File: src/rtl/fifo_rd_packer.sv
// FIFO read-side packer: drains PACK data_size-bit words into one wide valid/ready word.
// Optional idle auto-flush is compiled in with `define RD_PACKER_TIMEOUT_EN.
module fifo_rd_packer #(
    parameter int data_size = 8,
    parameter int PACK      = 4,
    parameter int TIMEOUT   = 16
) (
    input  logic                        rd_clk,
    input  logic                        rst,
    input  logic                        fifo_empty,
    input  logic [data_size-1:0]        fifo_data,
    output logic                        fifo_rd_en,
    input  logic                        flush,
    output logic [data_size*PACK-1:0]   m_data,
    output logic [PACK-1:0]             m_keep,
    output logic                        m_valid,
    input  logic                        m_ready
);
    localparam int            CW   = $clog2(PACK + 1);
    localparam logic [CW-1:0] FULL = CW'(PACK);
    localparam logic [CW-1:0] LAST = CW'(PACK - 1);

    logic [PACK-1:0][data_size-1:0] r_acc;
    logic [CW-1:0]                  r_acc_cnt;
    logic                           r_inflight;
    logic                           r_flush_pend;

    logic                           w_free;
    logic                           w_full;
    logic                           w_part;
    logic                           w_load;
    logic                           w_flush_req;
    logic [CW:0]                    w_occ;
    logic [PACK-1:0]                w_keep;
    logic [PACK-1:0][data_size-1:0] w_word;

    assign w_free     = !m_valid || m_ready;
    assign w_occ      = {1'b0, r_acc_cnt} + {{CW{1'b0}}, r_inflight};
    assign fifo_rd_en = !rst && !fifo_empty && !r_flush_pend && (w_occ < {1'b0, FULL});

    // A word is complete either on the capture that fills the last lane or while parked at PACK.
    assign w_full = (r_inflight && (r_acc_cnt == LAST)) || (r_acc_cnt == FULL);
    assign w_part = r_flush_pend && !r_inflight && (r_acc_cnt != '0) && !w_full;
    assign w_load = (w_full || w_part) && w_free;

    always_comb begin
        for (int i = 0; i < PACK; i++) begin
            w_keep[i] = w_full || (CW'(i) < r_acc_cnt);
            w_word[i] = '0;
            if (w_keep[i])
                w_word[i] = (r_inflight && (r_acc_cnt == CW'(i))) ? fifo_data : r_acc[i];
        end
    end

`ifdef RD_PACKER_TIMEOUT_EN
    localparam int TW = $clog2(TIMEOUT + 1);

    logic [TW-1:0] r_to_cnt;
    logic          w_to_flush;

    assign w_to_flush  = (r_to_cnt == TW'(TIMEOUT));
    assign w_flush_req = flush || w_to_flush;

    always_ff @(posedge rd_clk) begin
        if (rst || r_inflight || (r_acc_cnt == '0) || w_to_flush)
            r_to_cnt <= '0;
        else if (fifo_empty)
            r_to_cnt <= r_to_cnt + 1'b1;
    end
`else
    assign w_flush_req = flush;
`endif

    always_ff @(posedge rd_clk) begin
        if (rst) begin
            r_acc        <= '0;
            r_acc_cnt    <= '0;
            r_inflight   <= 1'b0;
            r_flush_pend <= 1'b0;
            m_valid      <= 1'b0;
            m_data       <= '0;
            m_keep       <= '0;
        end else begin
            r_inflight <= fifo_rd_en;

            for (int i = 0; i < PACK; i++)
                if (r_inflight && (r_acc_cnt == CW'(i)))
                    r_acc[i] <= fifo_data;

            if (w_load)
                r_acc_cnt <= '0;
            else if (r_inflight)
                r_acc_cnt <= r_acc_cnt + 1'b1;

            // Any load leaves nothing behind, so it also retires a pending flush.
            if (w_load)
                r_flush_pend <= 1'b0;
            else if (w_flush_req && (w_occ != '0))
                r_flush_pend <= 1'b1;

            if (w_load) begin
                m_valid <= 1'b1;
                m_data  <= w_word;
                m_keep  <= w_keep;
            end else if (m_ready) begin
                m_valid <= 1'b0;
            end
        end
    end
endmodule

File: config.mk
export PLATFORM = ihp-sg13g2
export DESIGN_NAME = fifo_rd_packer
export DESIGN_NICKNAME = d
export VERILOG_FILES = /design/src/rtl/fifo_rd_packer.sv
export SDC_FILE = /design/constraint.sdc
export NUM_CORES = 1
export LEC_CHECK = 0
export BUFFER_PORTS_ARGS = -buffer_cell sg13g2_buf_2
export CAP_MARGIN = 20
export CORE_ASPECT_RATIO = 1.5
export CORE_MARGIN = 20
export CORE_UTILIZATION = 40
export CTS_BUF_LIST = sg13g2_buf_8
export DETAILED_ROUTE_END_ITERATION = 8
export HOLD_SLACK_MARGIN = 0.03
export PLACE_DENSITY = 0.74
export REMOVE_ABC_BUFFERS = 1
export SLEW_MARGIN = 5
export SYNTH_ARGS = -nofsm -noshare
export SYNTH_HDL_FRONTEND = slang
export SYNTH_SLANG_ARGS = --single-unit
File: constraint.sdc
create_clock -name rd_clk -period 1.05 [get_ports rd_clk]
set_input_delay 0.2625 -clock rd_clk [delete_from_list [all_inputs] [get_ports rd_clk]]
set_output_delay 0.2625 -clock rd_clk [all_outputs]
set_load 0.02 [all_outputs]
==> results.yml, run 1 <==
cts:
  clock_latency_ps: 230
  ctsRootBufferMaster: "buf_8"
  cts_buffer_depth: 2
  h-tree-depth: 4
  cts_made_buffers: 17
  postCtsHoldBufs: 0
  cts_tree: "done"
  clk_pin_slew_worst_paths_ps: 30
  clock_sinks: 74
global_routing:
  grtUsageTotal_pct: 5.869
  grt_max_degree: 17
  grt_overflow: 0
  grt_pass1_vias: 2708
  grt_first_pass_wirelength_microns: 17280
  antenna_found_initial: 0
timing:
  drv_slew: 0
  fin_crit_sh_pct: 107.1
  max_slew_margin_pct: 93.78
  clock_skew_ps: 6.310
  worst_pin_slew_ps: 155.9
  fin_ws_ps: -74.53
  post-route-min-period_ps: 1125
  grt_setup_unrepaired: "true"
  drv_fanout: 1
  final-setup-viol-count: 31
  finalHoldViolCount: 0
  fmax_mhz: 889.3
power:
  power_frac_comb_pct: 9.7
  power_mw: 6.571
  ir_drop_mv: 10.72
  seqPwrFrac_pct: 60.6
  switching_share_pct: 16.65
  p_switching_mw: 1.094
  p_per_area_mw_per_mm2: 801.0
  intPower_mw: 5.476
  p_leak_nw: 506.6
  pwr-share-clk_pct: 29.7
synthesis:
  yosys_warnings: 1
  synth_comb_area_leader: "simple AND/OR/NAND/NOR gates"
  syn_avg_cell_area_sq_um: 19.80
  synth-compound-area-share_pct: 7.279
  ys_seq_area_share_pct: 57.04
  synth-simple-area-share_pct: 17.47
  synthMuxAreaShare_pct: 11.99
  synth_xor_area_share_pct: 0.6851
  netlist_area_sq_mm: 0.006356
  yosys_most_used_dff: "dfrbpq_1"
  syn-instance-count: 321
  yosysUniqueCellTypes: 25
  synth_seq_cells: 74
finish:
  fin_area_sq_mm: 0.008203
  area_delta_synth_final_pct: 29.06
  diodes: 0
  drive_gt1_share_pct: 20.68
  fin_util_pct: 52.82
  fill_cells: 866
  finalNetCount: 507
floorplan:
  die_area_sq_mm: 0.02778
  core_area_sq_mm: 0.01553
  rows: 40
  fp.dieH_microns: 194.4
  die_w_microns: 142.9
  num_io_pins: 51
  n_tap_cell: 0
  initial_core_util_pct: 40.92
run_status:
  violations: "fanout limit, setup timing"
  outcome: "finished with violations"
setup_path:
  worst_ep_required_time_ps: 790
  regToRegSetupSlack_ps: -70
  critical_path_class: "reg -> out"
  worst_ep_arrival_time_ps: 860
  start_kind: "flop"
  endpoint_kind: "output pin"
  critPathMaxFanout: 5
route:
  wl_metal3_microns: 4279
  via_per_inst: 5.004
  drt_pass1_iterations: 4
  wl_metal2_microns: 6305
  wirelength_microns: 11110
  avgRoutedWirePerCell_microns: 22.32
  vias: 2492
  ant_nets: 0
  first_iter_violations: 120
  drc: 0
  dr_wl_metal4_microns: 528
placed_design:
  placed_area_sq_mm: 0.007537
  gp_congestion: 0.4785
  dp_hpwl_microns: 8701
  pre_cts_slack_ps: -17.18
  portBuffers: 50
flow_run:
  drv_cap: 0
min_path:
  min_path_type: "in -> reg"
==> cell families (layout without fill, tap and decap cells) <==
group / count (synthesis) / count (layout)
simple gates: 128 / 128
flops: 74 / 74
mux: 42 / 42
compound gates: 40 / 40
buf+inv: 33 / 137
xor+xnor: 3 / 3
other cells: 1 / 74
==> critical path: stages, from the launching register on <==
cell,delay [ps]
dfrbpq_2,200
buf_8,80
or2_1,120
nor4_2,100
buf_2,130
==> flip-flops by register name, indices dropped and copies added (netlist names) <==
| name | count |
|---|---|
| m_keep | 4 |
| r_acc_cnt | 3 |
| m_data | 32 |
| r_flush_pend | 1 |
| r_acc | 32 |
| r_inflight | 1 |
| m_valid | 1 |
==> metal layers <==
layer,global-route usage [%],part of all wire [%],vias up
Metal1,-,-,1420
Metal2,15.66,57,1025
Metal3,8.310,39,47
Metal4,0.4227,4.8,0
Metal5,0,0,-
==> final timing paths <==
path / startpoint / end / depth (start not counted)
worst min register to register: r_acc[6] / r_acc[6] / 2
worst min-delay path: fifo_empty / r_inflight / 2
worst max register to register: r_acc_cnt[1] / m_data[12] / 7
worst max-delay path: r_acc_cnt[2] / fifo_rd_en / 4
==> what timing repair did <==
item	4_1_cts	5_1_grt
setup endpoints to repair	35	70
pin swaps	1	12
setup buffers	1	4
resized for setup	6	20
==> synthesized netlist by cell type, types with 3 or more instances <==
library cell | n | area, sq um
a21oi_1 | 21 | 190.5
a221oi_1 | 17 | 246.8
and2_1 | 25 | 226.8
buf_1 | 14 | 101.6
buf_8 | 7 | 165.1
dfrbpq_1 | 74 | 3625
inv_1 | 10 | 54.43
mux2_1 | 42 | 762.0
nand2_1 | 35 | 254.0
nand2b_1 | 3 | 27.22
nor2_1 | 7 | 50.80
nor2b_1 | 44 | 399.2
nor3_1 | 5 | 45.36
==> through the flow <==
stage               setup TNS [ps]  hold WS, ps  cells
detailed placement          -88.78        281.7    470
finish                       -1573        170.8    498
global route                 -3534        162.1    498
CTS                          -1496        156.2    494
floorplan                   -18050        265.2    371
global placement            -1.498        283.7    470
==> area by class of cell <==
class	count	area [sq um]	share of cell area (%)
Sequential cell	74	3632	44.28
Multi-Input combinational cell	213	2420	29.51
Timing Repair Buffer	104	1125	13.71
Tie cell	74	537.1	6.547
Clock buffer	17	401.0	4.888
Inverter	10	54.43	0.6636
Clock inverter	6	32.66	0.3981
==> placed cells by master (no fill, tap or decap) <==
master    netlist  layout
nand2_2         0       2
nor3_1          5       5
buf_8           7      25
tiehi           1      74
nor2b_1        44      43
xnor2_1         2       2
a21oi_2         0       3
nor2_1          7       7
buf_2           1      57
dfrbpq_2        0       4
xor2_1          1       1
a21oi_1        21      18
a21o_1          2       1
nor2b_2         1       2
nand3b_1        2       2
nor4_2          0       1
nand2_1        35      33
and2_2          0       1
a221oi_1       17      17
inv_1          10      16
nand2b_1        3       3
a21o_2          0       1
buf_1          14      33
dfrbpq_1       74      70
buf_4           1       3
nor4_1          2       1
buf_16          0       3
and3_1          1       1
mux2_1         42      42
nor3_2          1       1
and2_1         25      24
or2_1           2       2
==> power by group through the flow <==
stage,Sequential [mW],Clock [mW],Combinational (mW)
2_1_floorplan,4.05,0,0.264
3_3_place_gp,4.02,0,0.540
3_5_place_dp,4.02,0,0.547
4_1_cts,3.99,1.99,0.551
5_1_grt,3.99,2.12,0.692
6_report,3.98,1.95,0.636
Power figures use the tool's default switching activity.
==> inputs of run 2 (changes only) <==
--- a/config.mk
+++ b/config.mk
@@ -13,7 +13,7 @@
 export CTS_BUF_LIST = sg13g2_buf_8
 export DETAILED_ROUTE_END_ITERATION = 8
 export HOLD_SLACK_MARGIN = 0.03
-export PLACE_DENSITY = 0.74
+export PLACE_DENSITY = 0.65
 export REMOVE_ABC_BUFFERS = 1
 export SLEW_MARGIN = 5
 export SYNTH_ARGS = -nofsm -noshare
==> results.yml, run 2 (same netlist as run 1, synthesis figures left out) <==
run_status:
  outcome: "finished with violations"
  violations: "fanout limit, setup timing"
floorplan:
  n_tap_cell: 0
  die_w_microns: 142.9
  num_io_pins: 51
  core_area_sq_mm: 0.01553
  initial_core_util_pct: 40.92
  fp.dieH_microns: 194.4
  die_area_sq_mm: 0.02778
  rows: 40
finish:
  mostFrequentLayoutCells: "74 x tiehi, 70 x dfrbpq_1, 61 x buf_2"
  top_regs: "m_data x32, r_acc x32, m_keep x4"
  fin_area_sq_mm: 0.008531
  drive_gt1_share_pct: 26.32
  area_delta_synth_final_pct: 34.23
  final_common_cell: "tiehi"
  diodes: 0
  finalNetCount: 522
  fin_util_pct: 54.93
setup_path:
  r2r-start: "r_acc_cnt[0]"
  start_kind: "flop"
  worst_ep_required_time_ps: 1130
  cp-startpoint: "r_acc_cnt[0]"
  critPathMaxFanout: 7
  critical_path_class: "reg -> reg"
  endpoint_kind: "flop"
  worst_ep_arrival_time_ps: 1220
timing:
  post-route-min-period_ps: 1141
  drv_slew: 0
  clock_skew_ps: 3.983
  finalHoldViolCount: 0
  worst_pin_slew_ps: 221.6
  fin_ws_ps: -90.92
  drv_fanout: 1
  fmax_mhz: 876.5
  grt_setup_unrepaired: "true"
  final-setup-viol-count: 55
  max_slew_margin_pct: 91.16
  fin_crit_sh_pct: 108.7
route:
  drt_pass1_iterations: 4
  vias: 2670
  avgRoutedWirePerCell_microns: 23.27
  wl_metal2_microns: 7084
  wl_metal3_microns: 4510
  drc: 0
  ant_nets: 0
  first_iter_violations: 131
  dr_wl_metal4_microns: 340
  wirelength_microns: 11940
  via_per_inst: 5.205
placed_design:
  pre_cts_slack_ps: -51.06
  placed_area_sq_mm: 0.007651
  dp_hpwl_microns: 8890
  gp_congestion: 0.4976
  portBuffers: 50
power:
  power_frac_comb_pct: 10.7
  p_leak_nw: 490.8
  ir_drop_mv: 6.938
  p_switching_mw: 1.126
  seqPwrFrac_pct: 59.9
  switching_share_pct: 16.94
  p_per_area_mw_per_mm2: 779.0
  intPower_mw: 5.520
  pwr-share-clk_pct: 29.4
global_routing:
  antenna_found_initial: 0
  grt_max_degree: 17
  grt_overflow: 0
  grt_first_pass_wirelength_microns: 18240
  grt_pass1_vias: 2762
  grtUsageTotal_pct: 6.167
cts:
  h-tree-depth: 4
  clk_pin_slew_worst_paths_ps: 30
  ctsRootBufferMaster: "buf_8"
  clock_sinks: 74
  clock_latency_ps: 230
  postCtsHoldBufs: 0
  cts_buffer_depth: 2
  cts_made_buffers: 17
  cts_tree: "done"
flow_run:
  drv_cap: 0
min_path:
  min_path_type: "in -> reg"
  min_from: "fifo_empty"
## run 2: cell count changes in the layout (fill, tap and decap cells not counted), sizes merged
cell  before  now
buf      121  136
## run 2: through the flow
step / setup TNS (ps) / instances / hold slack, ps / power, mW
finish: -2685 / 513 / 176.9 / 6.646
global route: -5929 / 513 / 155.8 / 6.871
CTS: -2340 / 509 / 159.2 / 6.593
detailed placement: -317.5 / 476 / 281.0 / 4.599
global placement: -161.9 / 476 / 280.5 / 4.592
floorplan: -18050 / 371 / 265.2 / 4.311
## run 2: power by group through the flow
stage	clock network, mW	logic, mW	registers, mW
floorplan	0	0.264	4.05
global placement	0	0.577	4.01
detailed placement	0	0.583	4.02
CTS	2.01	0.606	3.98
global route	2.12	0.763	3.99
finish	1.95	0.709	3.98
## run 2: final cells by class
class,instances,area (sq um)
clock buffers,17,401.0
clock inverters,6,32.66
fillers,856,7000
inverters,10,54.43
multi-input cells,213,2497
flip-flops and latches,74,3632
tie cells,74,537.1
repair buffers,119,1377
## run 2: per-layer routing
metal   vias up  GRT usage [%]  part of all wire [%]
Metal5        -              0                     0
Metal4        0              0                   2.8
Metal3       49          8.634                    38
Metal2     1163          17.03                    59
Metal1     1458              -                     -
## run 2: what timing repair did
item | in CTS | in global routing
resized for setup | 13 | 42
setup buffers | 10 | 4
pin swaps | 8 | 17
setup endpoints to repair | 43 | 68
## run 2: worst max-delay path: stages, from the launching register on
cell and delay [ps]:
dfrbpq_2 190, buf_8 80, or2_1 110, a21o_1 120, a21o_2 170, buf_8 110
buf_16 80, a221oi_1 140
## run 2: final timing paths
check                           slack [ps]  cells past startpoint          to
worst max-delay path                   -90                      7  m_data[25]
worst min-delay path                   180                      2  r_inflight
worst min register to register         300                      2   r_acc[25]
worst max register to register         -90                      7  m_data[25]
==> inputs of run 3 (changes only) <==
--- a/config.mk
+++ b/config.mk
@@ -14,6 +14,7 @@
 export DETAILED_ROUTE_END_ITERATION = 8
 export HOLD_SLACK_MARGIN = 0.03
 export PLACE_DENSITY = 0.65
+export RECOVER_POWER = 50
 export REMOVE_ABC_BUFFERS = 1
 export SLEW_MARGIN = 5
 export SYNTH_ARGS = -nofsm -noshare
==> results.yml, run 3 (same netlist as run 1, synthesis figures left out) <==
route:
  first_iter_violations: 134
  vias: 2679
  ant_nets: 0
  wirelength_microns: 11880
  drc: 0
  via_per_inst: 5.222
  avgRoutedWirePerCell_microns: 23.17
  drt_pass1_iterations: 4
setup_path:
  worst_ep_arrival_time_ps: 1220
  endpoint_kind: "flop"
  critical_path_class: "reg -> reg"
  path_common_cell: "buf_8"
  r2r-start: "r_acc_cnt[0]"
  critical_path.slowest_cell: "dfrbpq_2"
  ff2ff_path_depth: 7
  crit_path_max_incr_delay_ps: 190
  critPathMaxFanout: 7
  crit_chain: "buf_8 > or2_1 > a21o_1 > a21o_2 > buf_8 > buf_16 > a221oi_1"
  regToRegSetupSlack_ps: -90
  crit_family: "compound AO/OA/AOI/OAI gates"
  cp_num_buf_inv: 3
  worst_ep_required_time_ps: 1130
  r2r_end: "m_data[25]"
  start_kind: "flop"
finish:
  drive_gt1_share_pct: 22.22
  diodes: 0
  top_regs: "m_data x32, r_acc x32, m_keep x4"
  finalNetCount: 522
  final_common_cell: "tiehi"
  mostFrequentLayoutCells: "74 x tiehi, 70 x dfrbpq_1, 55 x buf_1"
  fill_cells: 866
  instances_no_fill: 513
  area_delta_synth_final_pct: 33.63
cts:
  h-tree-depth: 4
  clock_latency_ps: 230
  ctsRootBufferMaster: "buf_8"
  cts_buffer_depth: 2
  cts_made_buffers: 17
  clock_sinks: 74
  postCtsHoldBufs: 0
  clk_pin_slew_worst_paths_ps: 30
  cts_tree: "done"
global_routing:
  grtUsageTotal_pct: 6.167
  grt_overflow: 0
  grt_pass1_vias: 2762
  grt_max_degree: 17
  grt_first_pass_wirelength_microns: 18240
  antenna_found_initial: 0
min_path:
  whs_endpoint: "r_inflight"
  min_path_type: "in -> reg"
  min_path_cells: 2
  min_from: "fifo_empty"
floorplan:
  rows: 40
  initial_core_util_pct: 40.92
  fp.dieH_microns: 194.4
  core_area_sq_mm: 0.01553
  die_w_microns: 142.9
  num_io_pins: 51
  die_area_sq_mm: 0.02778
  n_tap_cell: 0
placed_design:
  portBuffers: 50
  gp_congestion: 0.4976
  dp.cells: 476
  dp_hpwl_microns: 8890
timing:
  drv_fanout: 1
  drv_slew: 0
  post-route-min-period_ps: 1140
  max_slew_margin_pct: 91.17
  fmax_mhz: 876.9
  finalHoldViolCount: 0
  hold_slack_ps: 177.3
  clock_skew_ps: 3.868
  setup_tns_ps: -2688
  grt_setup_unrepaired: "true"
  fin_crit_sh_pct: 108.6
  final-setup-viol-count: 54
  fin_ws_ps: -90.41
  worst_pin_slew_ps: 221.5
power:
  p_leak_nw: 489.4
  ir_drop_mv: 6.945
  p_per_area_mw_per_mm2: 781.3
flow_run:
  drv_cap: 0
run_status:
  violations: "fanout limit, setup timing"
  outcome: "finished with violations"
==> run 3: cell count changes in the layout (fill, tap and decap cells not counted) <==
cell,delta
buf_1,+21
buf_2,-21
==> run 3: layout make-up <==
type	instances	area (sq um)	area share [%]
clock buffers	17	401.0	4.721
tie cells	74	537.1	6.323
repair buffers	119	1339	15.77
inverters	10	54.43	0.6409
flip-flops and latches	74	3632	42.77
multi-input cells	213	2497	29.40
clock inverters	6	32.66	0.3845
==> run 3: per-layer routing <==
layer | wire length (microns) | part of all wire [%] | vias to the layer above | track usage (%)
Metal4 | 347 | 2.9 | 0 | 0
Metal5 | 0 | 0 | - | 0
Metal1 | - | - | 1460 | -
Metal2 | 7030 | 59 | 1171 | 17.03
Metal3 | 4505 | 38 | 48 | 8.634
==> run 3: through the flow <==
step | instance area, sq um | util (%) | setup WS (ps) | power, mW
6_report | 8493 | 54.68 | -90.41 | 6.636
5_1_grt | 8493 | 54.68 | -159.9 | 6.863
4_1_cts | 8210 | 52.86 | -146.8 | 6.593
3_5_place_dp | 7651 | 49.26 | -51.06 | 4.599
3_3_place_gp | 7651 | 49.26 | -67.06 | 4.592
2_1_floorplan | 6595 | - | -454.3 | 4.311
==> run 3: where the power goes <==
part	switching, mW	internal (mW)
sequential	0.0310	3.95
clock	0.759	1.19
combinational	0.333	0.368
==> run 3: worst max-delay path by stage <==
stage / from / to / cells past startpoint
floorplan: m_valid / m_data[0] / 3
global placement: r_acc_cnt[2] / fifo_rd_en / 4
detailed placement: r_inflight / m_data[25] / 6
CTS: r_acc_cnt[0] / fifo_rd_en / 4
global route: r_acc_cnt[0] / fifo_rd_en / 4
finish: r_acc_cnt[0] / m_data[25] / 7
==> run 3: what timing repair did <==
action                                  in CTS  in global routing
endpoints found under the setup margin      43                 68
setup buffers                               10                  4
pin swaps                                    8                 17
hold endpoints to repair                     0                  0
gates resized for setup                     13                 42
